### src/rtl/freq_bram_writer_pkg.sv
// Shared definitions for the waterfall frequency BRAM.
// Used by the write side (freq_bram_writer) and by the display-side reader.
//   DEF_BINS_W / DEF_ADDR_W : default geometry of the waterfall buffer
//   BINS / ROWS             : bins per row and rows in the circular buffer
//   wr_state_e              : write-side FSM state encoding
package freq_bram_writer_pkg;

  localparam int DEF_BINS_W = 5;
  localparam int DEF_ADDR_W = 9;
  localparam int DEF_ROWS_W = DEF_ADDR_W - DEF_BINS_W;
  localparam int BINS       = 1 << DEF_BINS_W;
  localparam int ROWS       = 1 << DEF_ROWS_W;

  typedef enum logic [1:0] {
    RUN  = 2'd0,  // accepting bins of the current row
    FILL = 2'd1,  // short frame: padding the rest of the row with zeros
    DROP = 2'd2   // long frame: discarding bins past the end of the row
  } wr_state_e;

endpackage

### src/rtl/freq_bram_writer.sv
// Write side of the waterfall frequency BRAM.
// Takes a stream of unsigned spectrum magnitudes (one frame = one row of
// bins), scales and saturates each to DATA_W bits and writes it into a
// circular buffer of ROWS x BINS words. Reports the newest completed row.
// Ports:
//   clk        : single clock, also the BRAM w_clk
//   reset      : synchronous, active-high
//   s_valid    : input magnitude valid
//   s_ready    : block can accept a magnitude
//   s_data     : magnitude, unsigned, IN_W bits
//   s_last     : final bin of a frame
//   w_en       : BRAM write enable (one cycle per write)
//   w_addr     : BRAM write address {row, bin}
//   d_in       : BRAM write data
//   top_row    : newest completed row
//   frame_done : one-cycle pulse when a row completes
module freq_bram_writer
  import freq_bram_writer_pkg::*;
#(
  parameter int ADDR_W = DEF_ADDR_W,
  parameter int DATA_W = 8,
  parameter int BINS_W = DEF_BINS_W,
  parameter int IN_W   = 16,
  parameter int SHIFT  = 4
) (
  input  logic                     clk,
  input  logic                     reset,
  input  logic                     s_valid,
  output logic                     s_ready,
  input  logic [IN_W-1:0]          s_data,
  input  logic                     s_last,
  output logic                     w_en,
  output logic [ADDR_W-1:0]        w_addr,
  output logic [DATA_W-1:0]        d_in,
  output logic [ADDR_W-BINS_W-1:0] top_row,
  output logic                     frame_done
);

  localparam int ROW_W = ADDR_W - BINS_W;
  localparam logic [IN_W-1:0] SAT_LIMIT = IN_W'((2 ** DATA_W) - 1);

  // Scaled magnitude clamped to the largest word the BRAM can hold.
  function automatic logic [DATA_W-1:0] saturate(input logic [IN_W-1:0] mag);
    logic [IN_W-1:0] v;
    v = mag >> SHIFT;
    if (v > SAT_LIMIT) begin
      return '1;
    end
    return v[DATA_W-1:0];
  endfunction

  wr_state_e          state_reg, state_next;
  logic [ROW_W-1:0]   row_reg, row_next;
  logic [BINS_W-1:0]  bin_reg, bin_next;
  logic               ready_reg, ready_next;
  logic               w_en_reg, w_en_next;
  logic [ADDR_W-1:0]  w_addr_reg, w_addr_next;
  logic [DATA_W-1:0]  d_in_reg, d_in_next;
  logic [ROW_W-1:0]   top_row_reg, top_row_next;
  logic               frame_done_reg, frame_done_next;
  logic               frame_complete;
  logic               accept;
  logic               bin_is_last;

  assign accept      = s_valid && ready_reg;
  assign bin_is_last = (bin_reg == '1);

  always_comb begin
    state_next      = state_reg;
    row_next        = row_reg;
    bin_next        = bin_reg;
    w_en_next       = 1'b0;
    w_addr_next     = w_addr_reg;
    d_in_next       = d_in_reg;
    top_row_next    = top_row_reg;
    frame_done_next = 1'b0;
    frame_complete  = 1'b0;

    case (state_reg)
      RUN: begin
        if (accept) begin
          w_en_next   = 1'b1;
          w_addr_next = {row_reg, bin_reg};
          d_in_next   = saturate(s_data);
          if (s_last && bin_is_last) begin
            frame_complete = 1'b1;
          end else if (s_last) begin
            state_next = FILL;
            bin_next   = bin_reg + BINS_W'(1);
          end else if (bin_is_last) begin
            state_next = DROP;
          end else begin
            bin_next = bin_reg + BINS_W'(1);
          end
        end
      end
      FILL: begin
        w_en_next   = 1'b1;
        w_addr_next = {row_reg, bin_reg};
        d_in_next   = '0;
        if (bin_is_last) begin
          frame_complete = 1'b1;
        end else begin
          bin_next = bin_reg + BINS_W'(1);
        end
      end
      DROP: begin
        if (accept && s_last) begin
          frame_complete = 1'b1;
        end
      end
      default: begin
        state_next = RUN;
      end
    endcase

    // The completion pulse is registered alongside the final write, so it
    // lines up with that write's w_en (or trails the dropped s_last by one).
    if (frame_complete) begin
      frame_done_next = 1'b1;
      top_row_next    = row_reg;
      row_next        = row_reg + ROW_W'(1);
      bin_next        = '0;
      state_next      = RUN;
    end

    // Ready is registered from the next state so it is low exactly while
    // the zero padding is being written.
    ready_next = (state_next != FILL);
  end

  always_ff @(posedge clk) begin
    if (reset) begin
      state_reg      <= RUN;
      row_reg        <= '0;
      bin_reg        <= '0;
      ready_reg      <= 1'b0;
      w_en_reg       <= 1'b0;
      w_addr_reg     <= '0;
      d_in_reg       <= '0;
      top_row_reg    <= '0;
      frame_done_reg <= 1'b0;
    end else begin
      state_reg      <= state_next;
      row_reg        <= row_next;
      bin_reg        <= bin_next;
      ready_reg      <= ready_next;
      w_en_reg       <= w_en_next;
      w_addr_reg     <= w_addr_next;
      d_in_reg       <= d_in_next;
      top_row_reg    <= top_row_next;
      frame_done_reg <= frame_done_next;
    end
  end

  assign s_ready    = ready_reg;
  assign w_en       = w_en_reg;
  assign w_addr     = w_addr_reg;
  assign d_in       = d_in_reg;
  assign top_row    = top_row_reg;
  assign frame_done = frame_done_reg;

endmodule

### config.mk
export PLATFORM = asap7
export DESIGN_NAME = freq_bram_writer
export DESIGN_NICKNAME = d
export VERILOG_FILES = /design/src/rtl/freq_bram_writer_pkg.sv /design/src/rtl/freq_bram_writer.sv
export SDC_FILE = /design/constraint.sdc
export NUM_CORES = 1
export LEC_CHECK = 0
export ABC_AREA = 1
export BUFFER_PORTS_ARGS = -buffer_cell BUFx2_ASAP7_75t_R
export CAP_MARGIN = 10
export CORE_MARGIN = 1.2
export CORE_UTILIZATION = 51
export CORNER = TC
export CTS_BUF_LIST = BUFx8_ASAP7_75t_R
export DETAILED_ROUTE_END_ITERATION = 8
export GPL_ROUTABILITY_DRIVEN = 0
export GPL_TIMING_DRIVEN = 0
export PLACE_DENSITY_LB_ADDON = 0.08
export REMOVE_ABC_BUFFERS = 1
export SYNTH_ARGS = -nofsm -noshare
export SYNTH_HDL_FRONTEND = slang
export SYNTH_SLANG_ARGS = --single-unit
### constraint.sdc
# times in ps, capacitances in fF
create_clock -name clk -period 240 [get_ports clk]
set_input_delay 24 -clock clk [delete_from_list [all_inputs] [get_ports clk]]
set_output_delay 24 -clock clk [all_outputs]
set_load 2 [all_outputs]
==> results of run 1 <==
## metrics by stage
step / setup TNS, ps / utilization [%] / hold slack [ps] / worst slack [ps]
6_report: 0 / 67.04 / 11.90 / 6.696
5_1_grt: 0 / 67.04 / 12.24 / 0.6266
4_1_cts: 0 / 65.76 / 11.60 / 0.2724
3_5_place_dp: -1774 / 61.28 / 63.23 / -79.49
3_3_place_gp: -1788 / 61.28 / 62.67 / -80.12
2_1_floorplan: -822.9 / - / 18.71 / -45.85
## repair_timing
item                                    in CTS  in global routing
gates cloned                                 0                  0
gates resized for setup                     10                  7
pin swaps                                    9                  9
endpoints found under the setup margin      34                 15
setup buffers                                8                  5
## per-layer routing
metal	share of wire, %	wire length (microns)	global-route usage, %	up-vias
M1	-	-	-	786
M3	45	199	11.62	69
M4	9.1	40	3.437	16
M5	3.4	15	2.218	0
M2	42	185	12.33	907
M7	0	0	0	-
M6	0	0	0	0
## kinds of logic after synthesis
logic type / after synthesis / share of synthesized area [%]
AOI/OAI and AO/OA: 64 / 25.05
and+or+nand+nor: 59 / 23.73
buffers and inverters: 58 / 10.65
DFF: 35 / 37.08
xor gates and xnor gates: 6 / 3.496
## power by group
group | internal (mW) | switching [mW] | leakage [nW]
logic | 0.0376 | 0.0481 | 22.1
registers | 0.190 | 0.00461 | 7.88
clock network | 0.0874 | 0.0618 | 1.56
## path summary, 6_finish.rpt
check	cells after the start	from	slack (ps)	end
max	8	state_reg[0]	7	top_row[3]
min	4	s_data[7]	12	d_in[3]
max reg2reg	8	state_reg[0]	7	top_row[3]
min reg2reg	2	w_addr[1]	68	w_addr[1]
## cell usage in the layout, fill, tap and decap left out, types with 3 or more instances in the layout
cell type	netlist	layout
INVx1	48	46
NAND3x1	10	9
BUFx3	1	9
BUFx8	0	6
AND2x2	4	4
BUFx2	4	39
XOR2x2	5	5
DFFHQNx1	35	33
NOR2x1	20	16
OA21x2	17	17
AO21x1	11	11
INVx3	0	3
AOI21x1	25	25
OAI21x1	11	11
NAND2x1	16	14
NAND2x2	2	4
NOR2x2	2	6
## cell usage after synthesis (2+ instances only)
| cell type | count |
|---|---|
| AOI21x1 | 25 |
| NAND2x1 | 16 |
| NOR2x2 | 2 |
| AO21x1 | 11 |
| NOR2x1 | 20 |
| BUFx2 | 4 |
| DFFHQNx1 | 35 |
| INVx2 | 2 |
| OA21x2 | 17 |
| AND2x2 | 4 |
| XOR2x2 | 5 |
| NAND3x1 | 10 |
| AND3x1 | 2 |
| OAI21x1 | 11 |
| NAND2x2 | 2 |
| INVx1 | 48 |
## worst register-to-register path, delay by kind of cell (launching register included)
family / cells / stage delay (ps)
compound gates: 3 / 51
buf+inv: 3 / 73
flops: 1 / 67
simple gates: 2 / 34
## final cells by class
| type | count | area share (%) |
|---|---|---|
| Timing Repair Buffer | 51 | 11.69 |
| Inverter | 52 | 7.267 |
| Multi-Input combinational cell | 129 | 43.35 |
| Clock inverter | 2 | 0.3825 |
| Sequential cell | 35 | 29.83 |
| Clock buffer | 6 | 3.060 |
| Tap cell | 52 | 4.420 |
==> impl_metrics.tcl, run 1 <==
set metrics [dict create \
    drv_cap 0 \
    slew_viol_final 0 \
    grt_use_total_pct 6.072 \
    die_h_microns 9.746 \
    via_per_inst 5.437 \
    post-route-period-util_pct 97.21 \
    drive_gt1_share_pct 39.27 \
    hold_viol_final 0 \
    ir_worst_vdd_mv 2.983 \
    ys_ff_latch 35 \
    grt_pass1_wl_microns 768 \
    period_minus_slack_ps 233.3 \
    htree_levels 2 \
    max_slew_margin_pct 61.22 \
    dp_cells 307 \
    cts_buffers 5 \
    drtAntennaViolNets 0 \
    cp_cell_sequence "BUFx3 -> NAND3x1 -> INVx1 -> NAND2x1 -> OAI21x1 -> BUFx4f -> OAI21x1 -> AOI21x1" \
    crit_family "buffers and inverters" \
    ctsHoldBuffers 0 \
    crit_required_ps 279 \
    chipWidth_microns 9.746 \
    worst_pin_slew_ps 124.1 \
    multiInputGateArea_sq_um 14.87 \
    hold_class "input port to register" \
    ios 44 \
    largest_register_ff_count 9 \
    insertion_delay_ps 47 \
    rsz0062_at_grt "false" \
    stdcell_count 327 \
    crit_path_max_incr_delay_ps 67 \
    slowest_stage "DFFHQNx2" \
    port_buffers 39 \
    power_mw 0.4292 \
    leakagePower_nw 31.58 \
    seqCellArea_sq_um 10.24 \
    avgSynthCellArea_sq_um 0.1240 \
    setup_violations 0 \
    drtPass1Iterations 3 \
    synth_warnings 1 \
    grt_pass1_vias 1760 \
    start_kind "register" \
    crit_fanout 8 \
    syn_inst 222 \
    synthToLayoutAreaGrowth_pct 24.63 \
    synth_top_area_share_pct 37.08 \
    rows 26 \
    start_util_pct 53.79 \
    design_area_sq_um 34.31 \
    wl_per_cell_microns 1.346 \
    dieArea_sq_um 94.98 \
    yosys.area.top_type "DFFHQNx1" \
    synthArstFlopShare_pct 0 \
    status "complete, no violations" \
    finalWirelength_microns 440 \
    cp_common_cell "OAI21x1" \
    fmax_ghz 4.286 \
    dp_hpwl_microns 328.2 \
    drtIter0Drc 23 \
    ys_seq_area_share_pct 37.08 \
    postPlaceCellArea_sq_um 31.36 \
    cp.arrival_ps 272 \
    overflow 0 \
    grt_start_max_net_pins 21 \
    cts_sinks 35 \
    clock_path_buffers 2 \
    endpoint_kind "register" \
    root_buffer "BUFx8" \
    cp_num_buf_inv 3 \
    finalClockSkew_ps 1.935 \
    route.detailed.drc 0 \
    clk_pin_slew_worst_paths_ps 15 \
    vias 1778 \
    synth_ff_type "DFFHQNx1" \
    critical_path_class "register to register" \
    synth_cell_type_count 24 \
    fp.coreArea_sq_um 51.18 \
    powerDensity_nw_per_um2 12510 \
    n_fill_cell 284 \
    nets 294 \
    synth_area_leaders "DFFHQNx1, AOI21x1, INVx1, NOR2x1, OA21x2" \
    antenna_cells 0 \
    netlist_area_sq_um 27.53 \
    cts_tree "done" \
]
No activity file was read; power rests on OpenSTA's default activity.
==> run 2: changes to the inputs <==
- ABC_AREA: 1 -> not set
- CORE_UTILIZATION: 51 -> 50
==> impl_metrics.tcl, run 2 <==
set metrics [dict create \
    status "complete, no violations" \
    nets 259 \
    max_slew_margin_pct 49.67 \
    root_buffer "BUFx8" \
    rows 25 \
    finalWirelength_microns 474 \
    hold_slack_ps 10.87 \
    grt_use_total_pct 7.074 \
    cts_tree "done" \
    port_buffers 39 \
    clock_path_buffers 2 \
    setup_tns_ps 0 \
    powerDensity_nw_per_um2 12560 \
    chipWidth_microns 9.317 \
    clk_pin_slew_worst_paths_ps 15 \
    grt_pass1_vias 1793 \
    r2r_slack_ps 2 \
    yosysMostFrequentCell "INVx1" \
    ys_seq_area_share_pct 42.66 \
    wl_per_cell_microns 1.634 \
    critical_path_class "register to register" \
    seqCellArea_sq_um 10.22 \
    synth_ff_type "DFFHQNx1" \
    mostFrequentLayoutCells "INVx1, BUFx2, DFFHQNx1" \
    leakagePower_nw 29.48 \
    antenna_cells 0 \
    ios 44 \
    min_path_cells 3 \
    min_from "reset" \
    synthToLayoutAreaGrowth_pct 28.64 \
    synth_cell_type_count 23 \
    drv_cap 0 \
    slew_viol_final 0 \
    ys_ff_latch 35 \
    synth_top_area_share_pct 42.66 \
    vias 1823 \
    rsz0062_at_grt "false" \
    setup_violations 0 \
    drtIter0Drc 36 \
    cts_sinks 35 \
    fp.coreArea_sq_um 46.29 \
    die_h_microns 9.317 \
    syn_inst 179 \
    overflow 0 \
    crit_required_ps 281 \
    avgSynthCellArea_sq_um 0.1337 \
    endpoint_kind "register" \
    grt_start_max_net_pins 28 \
    drt-m2-wl_microns 182 \
    min_to "row_reg[0]" \
    cts_buffers 5 \
    hold_viol_final 0 \
    synthTopCellsByCount "INVx1, DFFHQNx1, OA21x2" \
    crit_start "bin_reg[2]" \
    start_util_pct 51.69 \
    hold_class "input port to register" \
    r2r_end "top_row[0]" \
    drtAntennaViolNets 0 \
    drtPass1Iterations 2 \
    synth_area_leaders "DFFHQNx1, OA21x2, INVx1, OA211x2, AO31x2" \
    via_per_inst 6.286 \
    cp.arrival_ps 279 \
    synth_warnings 1 \
    dr_wl_m4_microns 58 \
    start_kind "register" \
    dp_hpwl_microns 322.7 \
    multiInputGateArea_sq_um 11.69 \
    synthArstFlopShare_pct 0 \
    dieArea_sq_um 86.81 \
    finalClockSkew_ps 1.928 \
    ir_worst_vdd_mv 3.149 \
    drive_gt1_share_pct 50.42 \
    crit_fanout 6 \
    worst_pin_slew_ps 161.1 \
    insertion_delay_ps 47 \
    route.detailed.drc 0 \
    r2r-start "bin_reg[2]" \
    netlist_area_sq_um 23.93 \
    m3_length_microns 221 \
    period_minus_slack_ps 237.7 \
    r2r_cells 4 \
    n_fill_cell 238 \
    grt_pass1_wl_microns 809 \
    fmax_ghz 4.207 \
    largest_register_ff_count 9 \
    power_mw 0.3866 \
    htree_levels 2 \
    post-route-period-util_pct 99.05 \
    yosys.area.top_type "DFFHQNx1" \
]
run 2: cell count changes after synthesis, sizes merged, moves of 5 or more:
cell	change
INV	-14
OR4	+9
AO31	+6
AOI211	+7
NAND3	-11
OA21	+10
OA211	+13
XOR2	-5
AOI21	-22
OAI21	-11
NOR2	-19
NAND2	-15
run 2: how the worst max path moves through the flow:
stage,endpoint,slack [ps],cells after the start
after floorplan,row_reg[3],-29,4
after global placement,row_reg[3],-44,4
after detailed placement,row_reg[3],-51,4
after CTS,top_row[0],2,4
after global routing,top_row[0],0.6,4
final,top_row[0],2,4
run 2: worst max-delay path, stage by stage, from the launching register on:
cell      delay [ps]
DFFHQNx1          54
OR5x2             69
AND2x4            30
OR4x1             39
OA211x2           39
run 2: layout make-up:
type,count,area share (%)
inverter,38,5.400
tap,50,4.737
multi-input combinational,100,37.99
timing repair buffer,59,15.35
clock inverter,3,0.4737
sequential,35,33.21
clock buffer,5,2.842
run 2: metal layers:
layer	vias up	global-route usage (%)	share of wire, %
M7	-	0	0
M6	0	0	0
M5	0	2.232	2.3
M4	18	3.543	12
M3	119	13.20	47
M2	939	15.67	38
M1	747	-	-
run 2: cell families after synthesis:
group	Yosys count	share of synthesized area, %
buffers and inverters	44	8.775
DFF	35	42.66
and+or+nand+nor	33	13.71
AOI/OAI and AO/OA	67	34.86
run 2: metrics by stage:
step,cells,util (%),instance area [sq um],worst slack [ps]
after floorplan,173,-,23.49,-29.27
after global placement,262,60.03,27.79,-44.18
after detailed placement,262,60.03,27.79,-50.66
after CTS,280,64.47,29.85,2.069
after global routing,290,66.49,30.78,0.6365
final,290,66.49,30.78,2.280
run 2: power breakdown:
part	total [mW]	switching [mW]	internal, mW
Clock	0.132	0.0585	0.0733
Sequential	0.189	0.00324	0.186
Combinational	0.0658	0.0318	0.0340
Total	0.387	0.0935	0.293
run 2: timing repair:
item,4_1_cts,5_1_grt
hold buffers,1,0
resized for setup,3,0
pin swaps,3,1
hold endpoints to repair,2,0
setup buffers,9,10
setup endpoints to repair,31,5
==> run 3: changes to the inputs <==
- CORE_ASPECT_RATIO: not set -> 1.5
==> impl_metrics.tcl, run 3 (synthesized netlist as in run 2, its figures left out) <==
set metrics [dict create \
    status "finished with violations" \
    violations "setup timing" \
    wl_per_cell_microns 1.680 \
    fp.coreArea_sq_um 45.05 \
    hold_viol_final 0 \
    cp.arrival_ps 281 \
    rows 30 \
    powerDensity_nw_per_um2 12780 \
    insertion_delay_ps 47 \
    period_minus_slack_ps 240.0 \
    crit_fanout 7 \
    hold_class "input port to register" \
    grt_use_total_pct 6.898 \
    vias 1765 \
    root_buffer "BUFx8" \
    cp_cell_sequence "OR5x2 -> AND2x4 -> OR4x1 -> OA211x2" \
    via_per_inst 6.065 \
    slew_viol_final 0 \
    dp_cells 272 \
    cts_tree "done" \
    port_buffers 39 \
    overflow 0 \
    grt_pass1_wl_microns 808 \
    fmax_ghz 4.166 \
    max_slew_margin_pct 48.57 \
    cts_buffers 5 \
    grt_pass1_vias 1782 \
    htree_levels 2 \
    clk_pin_slew_worst_paths_ps 15 \
    finalWirelength_microns 489 \
    chipWidth_microns 8.048 \
    drive_gt1_share_pct 48.48 \
    critical_path_class "register to register" \
    crit_required_ps 281 \
    mostFrequentLayoutCells "INVx1, BUFx2, DFFHQNx1" \
    antenna_cells 0 \
    leakagePower_nw 27.74 \
    finalClockSkew_ps 2.185 \
    grt_start_max_net_pins 28 \
    worst_pin_slew_ps 164.6 \
    slowest_stage "OR5x2" \
    dieArea_sq_um 87.50 \
    crit_path_max_incr_delay_ps 71 \
    cts_sinks 35 \
    drv_cap 0 \
    finalWorstSetupSlack_ps -0.02637 \
    dp_hpwl_microns 354.9 \
    start_util_pct 53.11 \
    largest_register_ff_count 9 \
    setup_violations 1 \
    synthToLayoutAreaGrowth_pct 26.57 \
    die_h_microns 10.87 \
    endpoint_kind "register" \
    final_util_pct 67.22 \
    rsz0062_at_grt "true" \
    drtIter0Drc 16 \
    clock_path_buffers 2 \
    post-route-period-util_pct 100.0 \
    ir_worst_vdd_mv 7.940 \
    route.detailed.drc 0 \
    nets 250 \
    drtAntennaViolNets 0 \
    start_kind "register" \
    ios 44 \
    stdcell_count 291 \
    drtPass1Iterations 2 \
]
==> run 3: cell type report <==
class                           instances  area [sq um]
Sequential cell                        35         10.22
Clock buffer                            5        0.8748
Fill cell                             250         14.77
Multi-Input combinational cell        100         11.69
Inverter                               38         1.662
Timing Repair Buffer                   50         3.937
Clock inverter                          3        0.1458
Tap cell                               60         1.750
==> run 3: where the power goes <==
| part | internal, mW | switching (mW) |
|---|---|---|
| logic | 0.0330 | 0.0320 |
| clock network | 0.0734 | 0.0594 |
| registers | 0.186 | 0.00336 |
==> run 3: routing by layer <==
metal  share of wire, %  up-vias  global-route usage [%]  routed length, microns
M3                   54       87                   14.98                     264
M1                    -      729                       -                       -
M5                  2.5        0                   1.793                      12
M6                    0        0                       0                       0
M2                   36      921                   13.30                     174
M4                  7.8       28                   3.165                      38
M7                    0        -                       0                       0
==> run 3: path summary, 6_finish.rpt <==
path | start | end | slack (ps) | cells past startpoint
worst min-delay path | reset | row_reg[2] | 12 | 3
worst min register to register | row_reg[2] | row_reg[2] | 58 | 1
worst max register to register | bin_reg[2] | top_row[0] | -0.03 | 4
worst max-delay path | bin_reg[2] | top_row[0] | -0.03 | 4
==> run 3: stage by stage <==
stage | setup WS, ps | setup TNS (ps) | area [sq um] | hold slack, ps | power [mW]
global route | -5.025 | -5.025 | 30.28 | 11.71 | 0.3957
floorplan | -29.27 | -206.8 | 23.49 | 18.71 | 0.2376
finish | -0.02637 | -0.02637 | 30.28 | 12.23 | 0.3869
global placement | -44.70 | -747.7 | 28.08 | 44.93 | 0.2545
CTS | -4.174 | -4.174 | 29.96 | 12.25 | 0.3856
detailed placement | -47.34 | -859.3 | 28.08 | 46.29 | 0.2559
==> run 3: worst max-delay path, delay by kind of cell, from the launching register on <==
kind,cells,cell delay (ps)
and+or+nand+nor,3,140
DFF,1,54
AOI/OAI and AO/OA,1,39
==> run 3: repair_timing <==
action,4_1_cts,5_1_grt
pin swaps,4,2
endpoints found under the hold margin,2,0
hold buffers,1,0
gates resized for setup,3,0
setup endpoints to repair,31,7
setup buffers,7,3
gates cloned,0,0
